<file path="src/rtl/sort_job_arbiter_pkg.sv">
// Shared constants and state encoding for the sort job arbiter.
package sort_pkg;

    localparam int unsigned NELEM = 30;           // elements per array, matches the engine
    localparam int unsigned EW    = 7;            // element width in bits
    localparam int unsigned WW    = 5;            // per-requester width field size
    localparam int unsigned AW    = NELEM * EW;   // packed array width

    // One-hot arbiter states.
    typedef enum logic [5:0] {
        StIdle = 6'b000001,
        StLoad = 6'b000010,
        StWait = 6'b000100,
        StAck  = 6'b001000,
        StClr  = 6'b010000,
        StResp = 6'b100000
    } arb_state_e;

endpackage

</file>
<file path="src/rtl/sort_job_arbiter_rr_pick.sv">
// Combinational round-robin picker: first asserted request after ptr, wrapping.
module rr_pick #(
    parameter int unsigned NREQ = 4,
    parameter int unsigned PW   = $clog2(NREQ)
) (
    input  logic [NREQ-1:0] req,
    input  logic [PW-1:0]   ptr,
    output logic [NREQ-1:0] winner,
    output logic            any
);

    logic [PW-1:0] idx;

    // Scan from farthest to nearest so the requester closest after ptr wins last.
    always_comb begin
        winner = '0;
        idx    = '0;
        for (int unsigned k = NREQ; k >= 1; k--) begin
            idx = PW'((32'(ptr) + k) % NREQ);
            if (req[idx]) begin
                winner      = '0;
                winner[idx] = 1'b1;
            end
        end
    end

    assign any = |req;

endmodule

</file>
<file path="src/rtl/sort_job_arbiter.sv">
// Shares one selection-sort engine among NREQ requesters with round-robin grants.
module sort_job_arbiter
    import sort_pkg::*;
#(
    parameter int unsigned NREQ  = 4,
    parameter int unsigned NELEM = sort_pkg::NELEM,
    parameter int unsigned EW    = sort_pkg::EW,
    parameter int unsigned CW    = 16
) (
    input  logic                     Clk,
    input  logic                     Reset,
    input  logic [NREQ-1:0]          req,
    input  logic [NREQ*WW-1:0]       req_width,
    input  logic [NREQ*NELEM*EW-1:0] req_data,
    output logic [NREQ-1:0]          grant,
    output logic                     rsp_valid,
    output logic                     rsp_err,
    output logic [NELEM*EW-1:0]      rsp_data,
    output logic [CW-1:0]            last_cycles,
    output logic [WW-1:0]            srt_width,
    output logic                     srt_Start,
    output logic                     srt_Ack,
    output logic [NELEM*EW-1:0]      srt_Ain,
    input  logic [NELEM*EW-1:0]      srt_Aout,
    input  logic                     srt_Done
);

    localparam int unsigned DW = NELEM * EW;
    localparam int unsigned PW = $clog2(NREQ);

    arb_state_e      state_q, state_d;
    logic [NREQ-1:0] grant_q, grant_d, winner;
    logic            any_req;
    logic [PW-1:0]   ptr_q, ptr_d, win_idx;
    logic [WW-1:0]   width_q, width_d, sel_width;
    logic [DW-1:0]   ain_q, ain_d, sel_data;
    logic [DW-1:0]   data_q, data_d;
    logic            err_q, err_d;
    logic [CW-1:0]   last_q, last_d;
    logic [CW-1:0]   cnt_q, cnt_d, cnt_inc;

    rr_pick #(
        .NREQ (NREQ),
        .PW   (PW)
    ) u_rr_pick (
        .req    (req),
        .ptr    (ptr_q),
        .winner (winner),
        .any    (any_req)
    );

    // Mux out the winning requester's width, array and index.
    always_comb begin
        sel_width = '0;
        sel_data  = '0;
        win_idx   = '0;
        for (int unsigned i = 0; i < NREQ; i++) begin
            if (winner[i]) begin
                sel_width = req_width[i*WW +: WW];
                sel_data  = req_data[i*DW +: DW];
                win_idx   = PW'(i);
            end
        end
    end

    // Latency counter saturates rather than wrapping.
    assign cnt_inc = (&cnt_q) ? cnt_q : cnt_q + CW'(1);

    // Next-state logic for the job sequencer.
    always_comb begin
        state_d = state_q;
        grant_d = grant_q;
        ptr_d   = ptr_q;
        width_d = width_q;
        ain_d   = ain_q;
        data_d  = data_q;
        err_d   = err_q;
        last_d  = last_q;
        cnt_d   = cnt_q;
        unique case (state_q)
            StIdle: begin
                if (any_req) begin
                    grant_d = winner;
                    ptr_d   = win_idx;
                    width_d = sel_width;
                    ain_d   = sel_data;
                    // Oversized jobs bypass the engine and echo the input back.
                    if (32'(sel_width) > NELEM) begin
                        err_d   = 1'b1;
                        data_d  = sel_data;
                        state_d = StResp;
                    end else begin
                        state_d = StLoad;
                    end
                end
            end
            StLoad: begin
                cnt_d   = '0;
                state_d = StWait;
            end
            StWait: begin
                cnt_d = cnt_inc;
                if (srt_Done) begin
                    data_d  = srt_Aout;
                    last_d  = cnt_inc;
                    state_d = StAck;
                end
            end
            StAck: begin
                state_d = StClr;
            end
            StClr: begin
                // Engine drops Done one cycle after it returns to its initial state.
                if (!srt_Done) begin
                    err_d   = 1'b0;
                    state_d = StResp;
                end
            end
            StResp: begin
                if (!(|(req & grant_q))) begin
                    grant_d = '0;
                    err_d   = 1'b0;
                    state_d = StIdle;
                end
            end
            default: begin
                state_d = StIdle;
            end
        endcase
    end

    // State and datapath registers; Reset is shared with the engine.
    always_ff @(posedge Clk or posedge Reset) begin
        if (Reset) begin
            state_q <= StIdle;
            grant_q <= '0;
            ptr_q   <= PW'(NREQ - 1);
            width_q <= '0;
            ain_q   <= '0;
            data_q  <= '0;
            err_q   <= 1'b0;
            last_q  <= '0;
            cnt_q   <= '0;
        end else begin
            state_q <= state_d;
            grant_q <= grant_d;
            ptr_q   <= ptr_d;
            width_q <= width_d;
            ain_q   <= ain_d;
            data_q  <= data_d;
            err_q   <= err_d;
            last_q  <= last_d;
            cnt_q   <= cnt_d;
        end
    end

    assign grant       = grant_q;
    assign rsp_valid   = (state_q == StResp);
    assign rsp_err     = err_q;
    assign rsp_data    = data_q;
    assign last_cycles = last_q;
    assign srt_width   = width_q;
    assign srt_Ain     = ain_q;
    assign srt_Start   = (state_q == StLoad);
    assign srt_Ack     = (state_q == StAck);

endmodule
</file>
<file path="config.mk">
export PLATFORM = asap7
export DESIGN_NAME = sort_job_arbiter
export DESIGN_NICKNAME = d
export VERILOG_FILES = /design/src/rtl/sort_job_arbiter_pkg.sv /design/src/rtl/sort_job_arbiter_rr_pick.sv /design/src/rtl/sort_job_arbiter.sv
export SDC_FILE = /design/constraint.sdc
export NUM_CORES = 1
export LEC_CHECK = 0
export ABC_AREA = 1
export BUFFER_PORTS_ARGS = -buffer_cell BUFx2_ASAP7_75t_R
export CORE_AREA = 1 1 51.1 51.3
export CORNER = TC
export CTS_CLUSTER_DIAMETER = 25
export DETAILED_ROUTE_END_ITERATION = 16
export DIE_AREA = 0 0 52.1 52.3
export GPL_TIMING_DRIVEN = 0
export SYNTH_ARGS = -nofsm -noshare
export SYNTH_HDL_FRONTEND = slang
export SYNTH_SLANG_ARGS = --single-unit
export TNS_END_PERCENT = 30
</file>
<file path="constraint.sdc">
# times in ps, capacitances in fF
create_clock -name Clk -period 4860 [get_ports Clk]
set_input_delay 486 -clock Clk [delete_from_list [all_inputs] [get_ports Clk]]
set_output_delay 486 -clock Clk [all_outputs]
set_load 2 [all_outputs]
</file>
Yosys cells after proc, flatten, opt, wreduce, memory -nomap -nowiden
Index checks and enable logic that the tools add are counted.
{ "word_totals": {"ff_bits": 470, "input_bits": 1077, "out_inout_bits": 449, "word_cells": 103} }
{ "classes": {"n_addsub": 5, "n_lt_le_gt_ge": 9, "n_eq_ne": 11, "muxes": 51, "bitwise": 1, "reduce_logical": 17} }
{ "ops": {"columns": ["op", "n"], "rows": [
  ["$mux W210", 7],
  ["$pmux W210 S2", 1],
  ["$pmux W6 S6", 1],
  ["$pmux W16 S2", 1],
  ["$mux W6", 5],
  ["$mux W4", 6],
  ["$mux W5", 4],
  ["$add A16 B1 Y16 const B", 1],
  ["$mux W16", 1],
  ["$reduce_and A16 Y1", 1],
  ["$mux W1", 13],
  ["$lt A2 B3 Y1 const B", 4],
  ["$ne A2 B2 Y1 const B", 5],
  ["$bmux W1 S2", 4],
  ["$demux W1 S2", 4],
  ["$ge A2 B1 Y1 const B", 4],
  ["$pmux W4 S2", 1],
  ["$reduce_and A4 Y1", 2],
  ["$reduce_or A4 Y1", 2],
  ["$eq A6 B1 Y1 const B", 1],
  ["$eq A6 B2 Y1 const B", 1],
  ["$eq A6 B3 Y1 const B", 1],
  ["$eq A6 B4 Y1 const B", 1],
  ["$eq A6 B5 Y1 const B", 1],
  ["other kinds (13)", 22]
]} }

Depth between registers and ports, before layout
Gate-level depths: netlist of run 1.
{ "logic_depth": {"depth_word": 17, "depth_mapped": 18, "depth_no_buf": 14} }

By module
From an unflattened synthesis of run 1, not the netlist that was laid out.
{ "hier_totals": {"hier_cells": 4122, "hier_area_um2": 516.948} }
{ "by_module_without_submodules": {"columns": ["mod", "n_inst", "cells_per_inst", "area_per_inst_um2", "seq_area_each_um2"], "rows": [
  ["sort_job_arbiter", 1, 4062, 510.067, 178.168],
  ["rr_pick", 1, 60, 6.882, 0.000]
]} }

Worst setup path after synthesis of run 1
No wires, ideal clock.
{ "synth_timing": {"kind": "in2reg", "start": "in req[3]", "end": "reg data_q[118] (netlist: rsp_data[118])", "t_arrival_ps": 829.4, "required_time_ps": 4838.3, "slack_ps": 4009.0, "stages": 15, "path_buffers": 3, "cell_sequence": "BUFx2 > AND2x2 > OAI21x1 > NAND2x2 > NOR2x1 > AOI21x1 > NOR2x1 > NOR2x1 > NAND2x1 > AND2x2 > AOI21x1 > BUFx10 > BUFx6f > OAI21x1 > NAND2x2"} }
{ "synth_between": {"elab_chain_len": 13} }
{ "synth_rtl": {"columns": ["element", "line", "text"], "rows": [
  ["start: declaration", "sort_job_arbiter.sv:12", "input logic [NREQ-1:0] req,"],
  ["$bmux W1 S2", "sort_job_arbiter_rr_pick.sv:20", "if (req[idx]) begin"],
  ["$mux W1 (not written as such)", "sort_job_arbiter_rr_pick.sv:20", null],
  ["$mux W4 (4 in series)", "sort_job_arbiter_rr_pick.sv:20", null],
  ["$mux W5 or $mux W210 (tied branches) (4 in series)", "sort_job_arbiter.sv:58", "if (winner[i]) begin"],
  ["$gt A5 B5 Y1 or $mux W210 (tied branches)", "sort_job_arbiter.sv:88", "if (32'(sel_width) > NELEM) begin"],
  ["$ne A2 B2 Y1 (no line) or $mux W210 (tied branches)", null, null],
  ["$reduce_and A4 Y1 (no line) or $pmux W210 S2 (tied branches)", null, null],
  ["end signal: assignment", "sort_job_arbiter.sv:150", "data_q <= data_d;"],
  ["end: declaration", "sort_job_arbiter.sv:37", "logic [DW-1:0] data_q, data_d;"]
]} }
Several ways; a longest one is shown, not always the timed one. The select of a mux whose other input is x is not followed.
A chain may end at the register's enable or synchronous reset.

Worst setup path in the final report of run 1
{ "layout_timing": {"start": "in req[0]", "end": "reg data_q[141] (netlist: rsp_data[141])"} }
Same word-level chain as after synthesis.

==> qor.txt, run 1 <==
Post-synth top flop -> DFFASRHQNx1
Max-cap violations -> 0
clk sinks -> 470
FF/Latch Area -> 178.2 µm²
CTS resizes -> 0
Core ar. -> 2514 µm²
synth warn -> 1
ranking of synthesized cells by area -> DFFASRHQNx1 37%, OAI21x1 16%, AO22x1 12%
RSZ-0062 raised after global routing -> no
initial DRC count -> 735
M4 routed WL -> 3.743 mm
H-tree depth -> 1
Worst-Margin Slew -> 175.0 ps
vias in the first global route -> 41,590
CP Launch Type -> primary input
worst skew pair latency -> 103 ps
footprint of the multi-input gates -> 248.3 µm²
Synth cell types -> 34
Post-CTS Setup Inserts -> 0
clock buffer depth -> 3
CP Max Fanout -> 10
clock-pin slew on the worst setup and hold paths -> 16 ps
Fin. Hold Viols -> 0
Fmax -> 1090 MHz
fillers -> 11,130
DR DRC count -> 0
CP Capture Type -> flop
clock root buffer -> BUFx16f
final cell count without fillers -> 6,239
Post-Synthesis Cell Area -> 485.0 µm²
Synth top cells by count -> 712 x INVx1, 660 x OAI21x1, 470 x DFFASRHQNx1, 426 x AO22x1, 235 x AO21x1
detailed-route wire length -> 27.50 mm
WL M2 -> 7.837 mm
Placement Cell Area -> 636.8 µm²
Final Net Count -> 6,732
fraction of registers with async set/reset -> 1.000
WL/cell -> 4.407 µm
Post-Synthesis Cells -> 3,621
clock skew -> 17.90 ps
cts bufs inserted -> 31
post-synth top area cell -> DFFASRHQNx1
hold buffers post-CTS -> 0
die width -> 52.10 µm
Yosys reg bits -> 470
Finished Cell Area -> 654.2 µm²
CP required -> 4930 ps
crit path time final -> 917.5 ps
Setup CP Type -> primary input to flop
TNS Setup -> 0 ps
vias after detailed routing -> 45,990
antenna-violating nets left -> 0
share of layout cells above drive strength 1 -> 0.3781
pin count of the biggest net entering global routing -> 56
first-pass GRT wire length -> 35.27 mm
CTS tree -> done
GPL Wtd Cong -> 0.6889
Worst Hold Class -> flop to flop
Mapped Avg Cell Area -> 0.1339 µm²
placed insts -> 6,182
Max-slew headroom -> 0.4533
GRT Util Overall -> 0.1162
pre-CTS setup slack -> 3810 ps
post-synth top area share -> 0.3674
routed wl M3 -> 13.62 mm
status -> completed
Final Max Tran Viols -> 0
WP data arrival -> 988 ps
Initial Utilization -> 0.1929
final worst slack -> 3943 ps
Setup-failing EPs final -> 0
routed vias/inst -> 7.372
Port Buffer Count -> 1,523
Die Span Y -> 52.30 µm
Site Rows -> 186
Area growth, synth to finish -> 34.89%
Diodes inserted -> 0
Seq/Total Area, Yosys -> 0.3674
drt first pass iters -> 7
total gr overflow -> 0
Final Cycle Share -> 0.1888
io pins -> 1,526
DP HPWL -> 23.83 mm
most common cell in the netlist -> INVx1
Die Area -> 2725 µm²
[critical path: stages]
cell and delay (ps):
BUFx2 26, INVx1 25, NOR2x1 22, OAI21x1 28, NAND3x1 15, OAI21x1 81
NAND2x1 27, OAI21x1 15, NOR2x1 28, OR2x2 32, OAI21x1 12, BUFx3 31
BUFx6f 37, BUFx6f 39, NAND3x1 17, NAND2x1 13
[layout by cell type (no fill, tap or decap), types with 4 or more instances in the layout]
cell,instances
AOI21x1,24
OAI21x1,660
AND2x2,12
TIEHIx1,470
BUFx6f,34
BUFx4,4
BUFx2,1748
NOR2x1,62
AOI22x1,4
AO21x1,235
AO22x1,426
INVx1,711
BUFx8,4
BUFx24,37
INVx4,5
OAI22x1,9
BUFx5,11
BUFx10,6
INVx3,5
AND3x1,9
NAND2x1,225
BUFx12f,14
DFFASRHQNx1,470
NAND2x2,31
NAND3x1,213
OA21x2,213
[metal layers]
layer,GRT usage,up-vias,share of wire
M3,0.2491,4035,0.50
M4,0.06465,1047,0.14
M6,0,0,0.000036
M1,-,15740,-
M7,0,-,0
M2,0.2003,25170,0.29
M5,0.05445,6,0.084
[logic make-up after synthesis]
family,count (synthesis),synth area share
compound gates,1574,0.3719
buf+inv,1005,0.1206
simple gates,565,0.1381
flops,470,0.3674
xor+xnor,6,0.001984
other cells,1,0.00009019
[layout make-up]
| type | instances | share of cell area |
|---|---|---|
| multi-input combinational | 2145 | 0.3795 |
| sequential | 470 | 0.2723 |
| timing repair buffer | 1532 | 0.1757 |
| inverter | 715 | 0.04794 |
| buffer | 290 | 0.04152 |
| tie | 470 | 0.03142 |
| tap | 560 | 0.02496 |
| clock buffer | 41 | 0.02273 |
| clock inverter | 16 | 0.003811 |
[state kept, by name, summed over array words and instances (netlist names)]
register	flops
rsp_data	210
ptr_q	2
last_cycles	16
srt_Ain	210
rsp_err	1
grant	4
cnt_q	16
state_q	6
srt_width	5
[metrics by stage]
step                utilization  hold WS [ps]
floorplan                     -         55.98
global placement         0.2517         57.93
detailed placement       0.2533         57.88
CTS                      0.2602         58.67
global route             0.2602         61.50
finish                   0.2602         58.92
[worst paths after layout]
| kind | start | endpoint | slack [ps] | cells past startpoint |
|---|---|---|---|---|
| max reg2reg | ptr_q[0] | rsp_data[141] | 4260 | 17 |
| max in group asynchronous | Reset | rsp_data[136] | 3967 | 8 |
| max | req[0] | rsp_data[141] | 3943 | 16 |
| min | cnt_q[4] | cnt_q[4] | 59 | 1 |
| min reg2reg | cnt_q[4] | cnt_q[4] | 59 | 1 |
| min in group asynchronous | Reset | srt_Ain[48] | 400 | 2 |
Power of run 1 is left out: the tool's default activity adds up to more than one toggle a clock period on the data nets, which glitch-free logic cannot reach.
==> inputs of run 2 (changes only) <==
==> constraint.sdc (replaced) <==
# times in ps, capacitances in fF
create_clock -name Clk -period 930 [get_ports Clk]
set_input_delay 93 -clock Clk [delete_from_list [all_inputs] [get_ports Clk]]
set_output_delay 93 -clock Clk [all_outputs]
set_load 2 [all_outputs]
==> qor.txt, run 2 (same netlist as run 1, synthesis figures left out) <==
TNS Setup -> 0 ps
Final Net Count -> 6,753
GRT Util Overall -> 0.1251
clock-pin slew on the worst setup and hold paths -> 18 ps
CP Capture Type -> flop
cts bufs inserted -> 30
total gr overflow -> 0
DP HPWL -> 25.85 mm
vias after detailed routing -> 46,850
hold buffers post-CTS -> 26
clock skew -> 9.787 ps
final cell count without fillers -> 6,260
CP required -> 1002 ps
GPL Wtd Cong -> 0.6818
Max-cap violations -> 0
antenna-violating nets left -> 0
Initial Utilization -> 0.1929
clk sinks -> 470
Site Rows -> 186
routed vias/inst -> 7.484
vias in the first global route -> 41,870
WP data arrival -> 624 ps
worst skew pair latency -> 100 ps
clock buffer depth -> 3
Setup CP Type -> flop to flop
clock root buffer -> BUFx16f
H-tree depth -> 1
Fmax -> 1810 MHz
first-pass GRT wire length -> 37.36 mm
Die Area -> 2725 µm²
Fin. Hold Viols -> 0
RSZ-0062 raised after global routing -> no
most frequent cells in the layout -> 1,773 x BUFx2, 711 x INVx1, 660 x OAI21x1, 470 x DFFASRHQNx1, 470 x TIEHIx1
drt first pass iters -> 4
die width -> 52.10 µm
most common cell after layout, fill and taps aside -> BUFx2
Core ar. -> 2514 µm²
Final Max Tran Viols -> 29
CP Max Fanout -> 10
Worst-Margin Slew -> 350.3 ps
detailed-route wire length -> 29.56 mm
Max-slew headroom -> -0.09481
Worst Hold Class -> primary input to flop
share of layout cells above drive strength 1 -> 0.3804
DR DRC count -> 0
status -> finished, violations left
final core occ -> 0.2605
Die Span Y -> 52.30 µm
CP Launch Type -> flop
failing checks -> slew limit
pin count of the biggest net entering global routing -> 88
Diodes inserted -> 0
placed insts -> 6,178
crit path time final -> 552.3 ps
Post-CTS Setup Inserts -> 0
Area growth, synth to finish -> 35.02%
io pins -> 1,526
Setup-failing EPs final -> 0
initial DRC count -> 774
WL/cell -> 4.723 µm
CTS resizes -> 0
Port Buffer Count -> 1,523
Final Cycle Share -> 0.5939
CTS tree -> done
==> run 2: final timing paths <==
kind | to | cells past startpoint | slack (ps) | from
max | rsp_data[107] | 17 | 378 | ptr_q[0]
min | state_q[4] | 2 | 30 | srt_Done
max reg2reg | rsp_data[107] | 17 | 378 | ptr_q[0]
min reg2reg | cnt_q[11] | 1 | 60 | cnt_q[11]
max in group asynchronous | srt_Ain[122] | 5 | 549 | Reset
min in group asynchronous | srt_Ain[72] | 3 | 31 | Reset
==> run 2: routing by layer <==
metal	track usage	vias to the layer above	wire length [µm]
M1	-	15780	-
M5	0.06981	26	2937
M6	0.0009930	4	33
M2	0.2245	25830	8736
M3	0.2592	4148	14100
M4	0.06004	1059	3753
M7	0	-	6
==> run 2: final cells by class <==
type                       instances  area [µm²]
sequential                       470       178.2
fill                           11300        1859
buffer                           290       27.16
tie                              470       20.56
inverter                         715       31.46
timing repair buffer            1554       115.1
tap                              560       16.33
multi-input combinational       2145       248.3
clock inverter                    14       2.537
clock buffer                      42       15.21
==> run 2: critical path, cell delays in order, from the launching register on <==
cell,delay [ps]
DFFASRHQNx1,61
BUFx6f,27
BUFx6f,25
NAND2x1,17
AOI21x1,19
NOR2x1,24
AOI21x1,14
OAI21x1,56
NAND2x1,25
OAI21x1,13
NOR2x1,26
OR2x2,31
OAI21x1,12
BUFx3,27
BUFx6f,32
BUFx6f,39
NAND3x1,17
NAND2x1,14
==> run 2: through the flow <==
| stage | instance area [µm²] | setup WS (ps) | hold slack, ps |
|---|---|---|---|
| after floorplan | 505.5 | 237.2 | 55.98 |
| after global placement | 632.9 | -15.47 | 57.95 |
| after detailed placement | 635.2 | 345.0 | 57.64 |
| after CTS | 654.8 | 372.2 | 0.01761 |
| after global routing | 654.8 | 347.8 | 21.29 |
| final | 654.8 | 377.7 | 30.45 |
Power of run 2 is left out for the same reason.
==> inputs of run 3 (changes only) <==
==> constraint.sdc (replaced) <==
# times in ps, capacitances in fF
create_clock -name Clk -period 520 [get_ports Clk]
set_input_delay 52 -clock Clk [delete_from_list [all_inputs] [get_ports Clk]]
set_output_delay 52 -clock Clk [all_outputs]
set_load 2 [all_outputs]
==> qor.txt, run 3 (same netlist as run 1, synthesis figures left out) <==
detailed-route wire length -> 28.55 mm
crit-path most repeated cell -> BUFx6f
CP Max Fanout -> 10
die width -> 52.10 µm
Final Cycle Share -> 1.022
Max stage delay cell, worst path -> DFFASRHQNx1
clock root buffer -> BUFx16f
total gr overflow -> 0
final core occ -> 0.2970
Initial Utilization -> 0.1929
crit path time final -> 531.5 ps
Placement Cell Area -> 634.8 µm²
Die Span Y -> 52.30 µm
worst skew pair latency -> 101 ps
drt first pass iters -> 5
Max-slew headroom -> -0.1290
Die Area -> 2725 µm²
H-tree depth -> 1
Port Buffer Count -> 1,523
Max-cap violations -> 0
GRT Util Overall -> 0.1204
clock-pin slew on the worst setup and hold paths -> 17 ps
pre-CTS setup slack -> -95.44 ps
RSZ-0062 raised after global routing -> yes
vias after detailed routing -> 51,870
footprint of the multi-input gates -> 250.6 µm²
most frequent cells in the layout -> 2,769 x BUFx2, 709 x INVx1, 660 x OAI21x1, 470 x DFFASRHQNx1, 470 x TIEHIx1
routed vias/inst -> 7.031
antenna-violating nets left -> 0
most common cell after layout, fill and taps aside -> BUFx2
Core ar. -> 2514 µm²
DR DRC count -> 0
Worst-Margin Slew -> 361.3 ps
initial DRC count -> 764
Site Rows -> 186
placed insts -> 6,177
WL/cell -> 3.870 µm
CP required -> 597 ps
Finished Cell Area -> 746.6 µm²
Final Max Tran Viols -> 34
Fin. Hold Viols -> 0
Worst Hold Class -> primary input to flop
GPL Wtd Cong -> 0.6843
critical-path cell list -> BUFx6f -> XNOR2x2 -> BUFx6f -> OAI21x1 -> NOR2x1 -> NAND2x1 -> NAND2x2 -> BUFx6f -> NAND2x2 -> NAND2x2 -> NOR2x2 -> BUFx6f -> NOR3x2 -> AOI21x1 -> BUFx10 -> BUFx12f -> BUFx12f -> OAI21x1 -> NAND2x1
CP Capture Type -> flop
io pins -> 1,526
clk sinks -> 470
FF/Latch Area -> 178.2 µm²
final worst slack -> -11.46 ps
Final Net Count -> 7,870
failing checks -> slew limit, setup timing
WP data arrival -> 608 ps
first-pass GRT wire length -> 37.01 mm
CTS tree -> done
CP Launch Type -> flop
Setup CP Type -> flop to flop
share of layout cells above drive strength 1 -> 0.4889
Crit path largest cell delay -> 66 ps
DP HPWL -> 23.92 mm
pin count of the biggest net entering global routing -> 122
fillers -> 11,240
vias in the first global route -> 47,330
Area growth, synth to finish -> 53.95%
clock skew -> 19.00 ps
Setup-failing EPs final -> 98
status -> finished, violations left
Fmax -> 1882 MHz
Diodes inserted -> 0
clock buffer depth -> 3
cts bufs inserted -> 30
final cell count without fillers -> 7,377
==> run 3: final cells by class <==
cell class | instances | area share
buffer | 284 | 0.04072
clock buffer | 40 | 0.01881
clock inverter | 16 | 0.003320
inverter | 715 | 0.04230
multi-input combinational | 2145 | 0.3356
sequential | 470 | 0.2386
tap | 560 | 0.02187
tie | 470 | 0.02753
timing repair buffer | 2677 | 0.2712
==> run 3: routing by layer <==
metal	vias up	part of all wire	GRT usage	wire length (µm)
M7	-	0.0021	0.002591	60
M6	10	0.00039	0.00004514	11
M5	26	0.084	0.05681	2395
M4	1059	0.13	0.05262	3659
M3	4644	0.50	0.2602	14180
M2	28120	0.29	0.2162	8243
M1	18010	-	-	-
==> run 3: worst paths after layout <==
| path | depth (start not counted) | slack (ps) | start | to |
|---|---|---|---|---|
| max reg2reg | 19 | -11 | ptr_q[0] | rsp_data[93] |
| max in group asynchronous | 8 | 141 | Reset | ptr_q[1] |
| max | 19 | -11 | ptr_q[0] | rsp_data[93] |
| min reg2reg | 1 | 59 | cnt_q[11] | cnt_q[11] |
| min in group asynchronous | 5 | 27 | Reset | srt_Ain[82] |
| min | 5 | 12 | srt_Aout[138] | rsp_data[138] |
==> run 3: worst max-delay path, delay by kind of cell, from the launching register on <==
kind	cells	cell delay, ps
compound gates	3	55
xor+xnor	1	44
buf+inv	7	178
flops	1	66
simple gates	8	132
==> run 3: metrics by stage <==
step                setup TNS, ps  hold slack (ps)
finish                     -534.6            11.75
global route                -4897          0.02589
CTS                        -556.0           0.1737
detailed placement         -16180            57.78
global placement           -48158            57.98
floorplan                       0            55.98
==> run 3: repair_timing <==
action,in CTS,in global routing
endpoints found under the setup margin,364,267
pin swaps,28,117
setup buffers,38,33
hold buffers,1073,0
endpoints found under the hold margin,469,0
cloned,4,12
Power of run 3 is left out for the same reason.
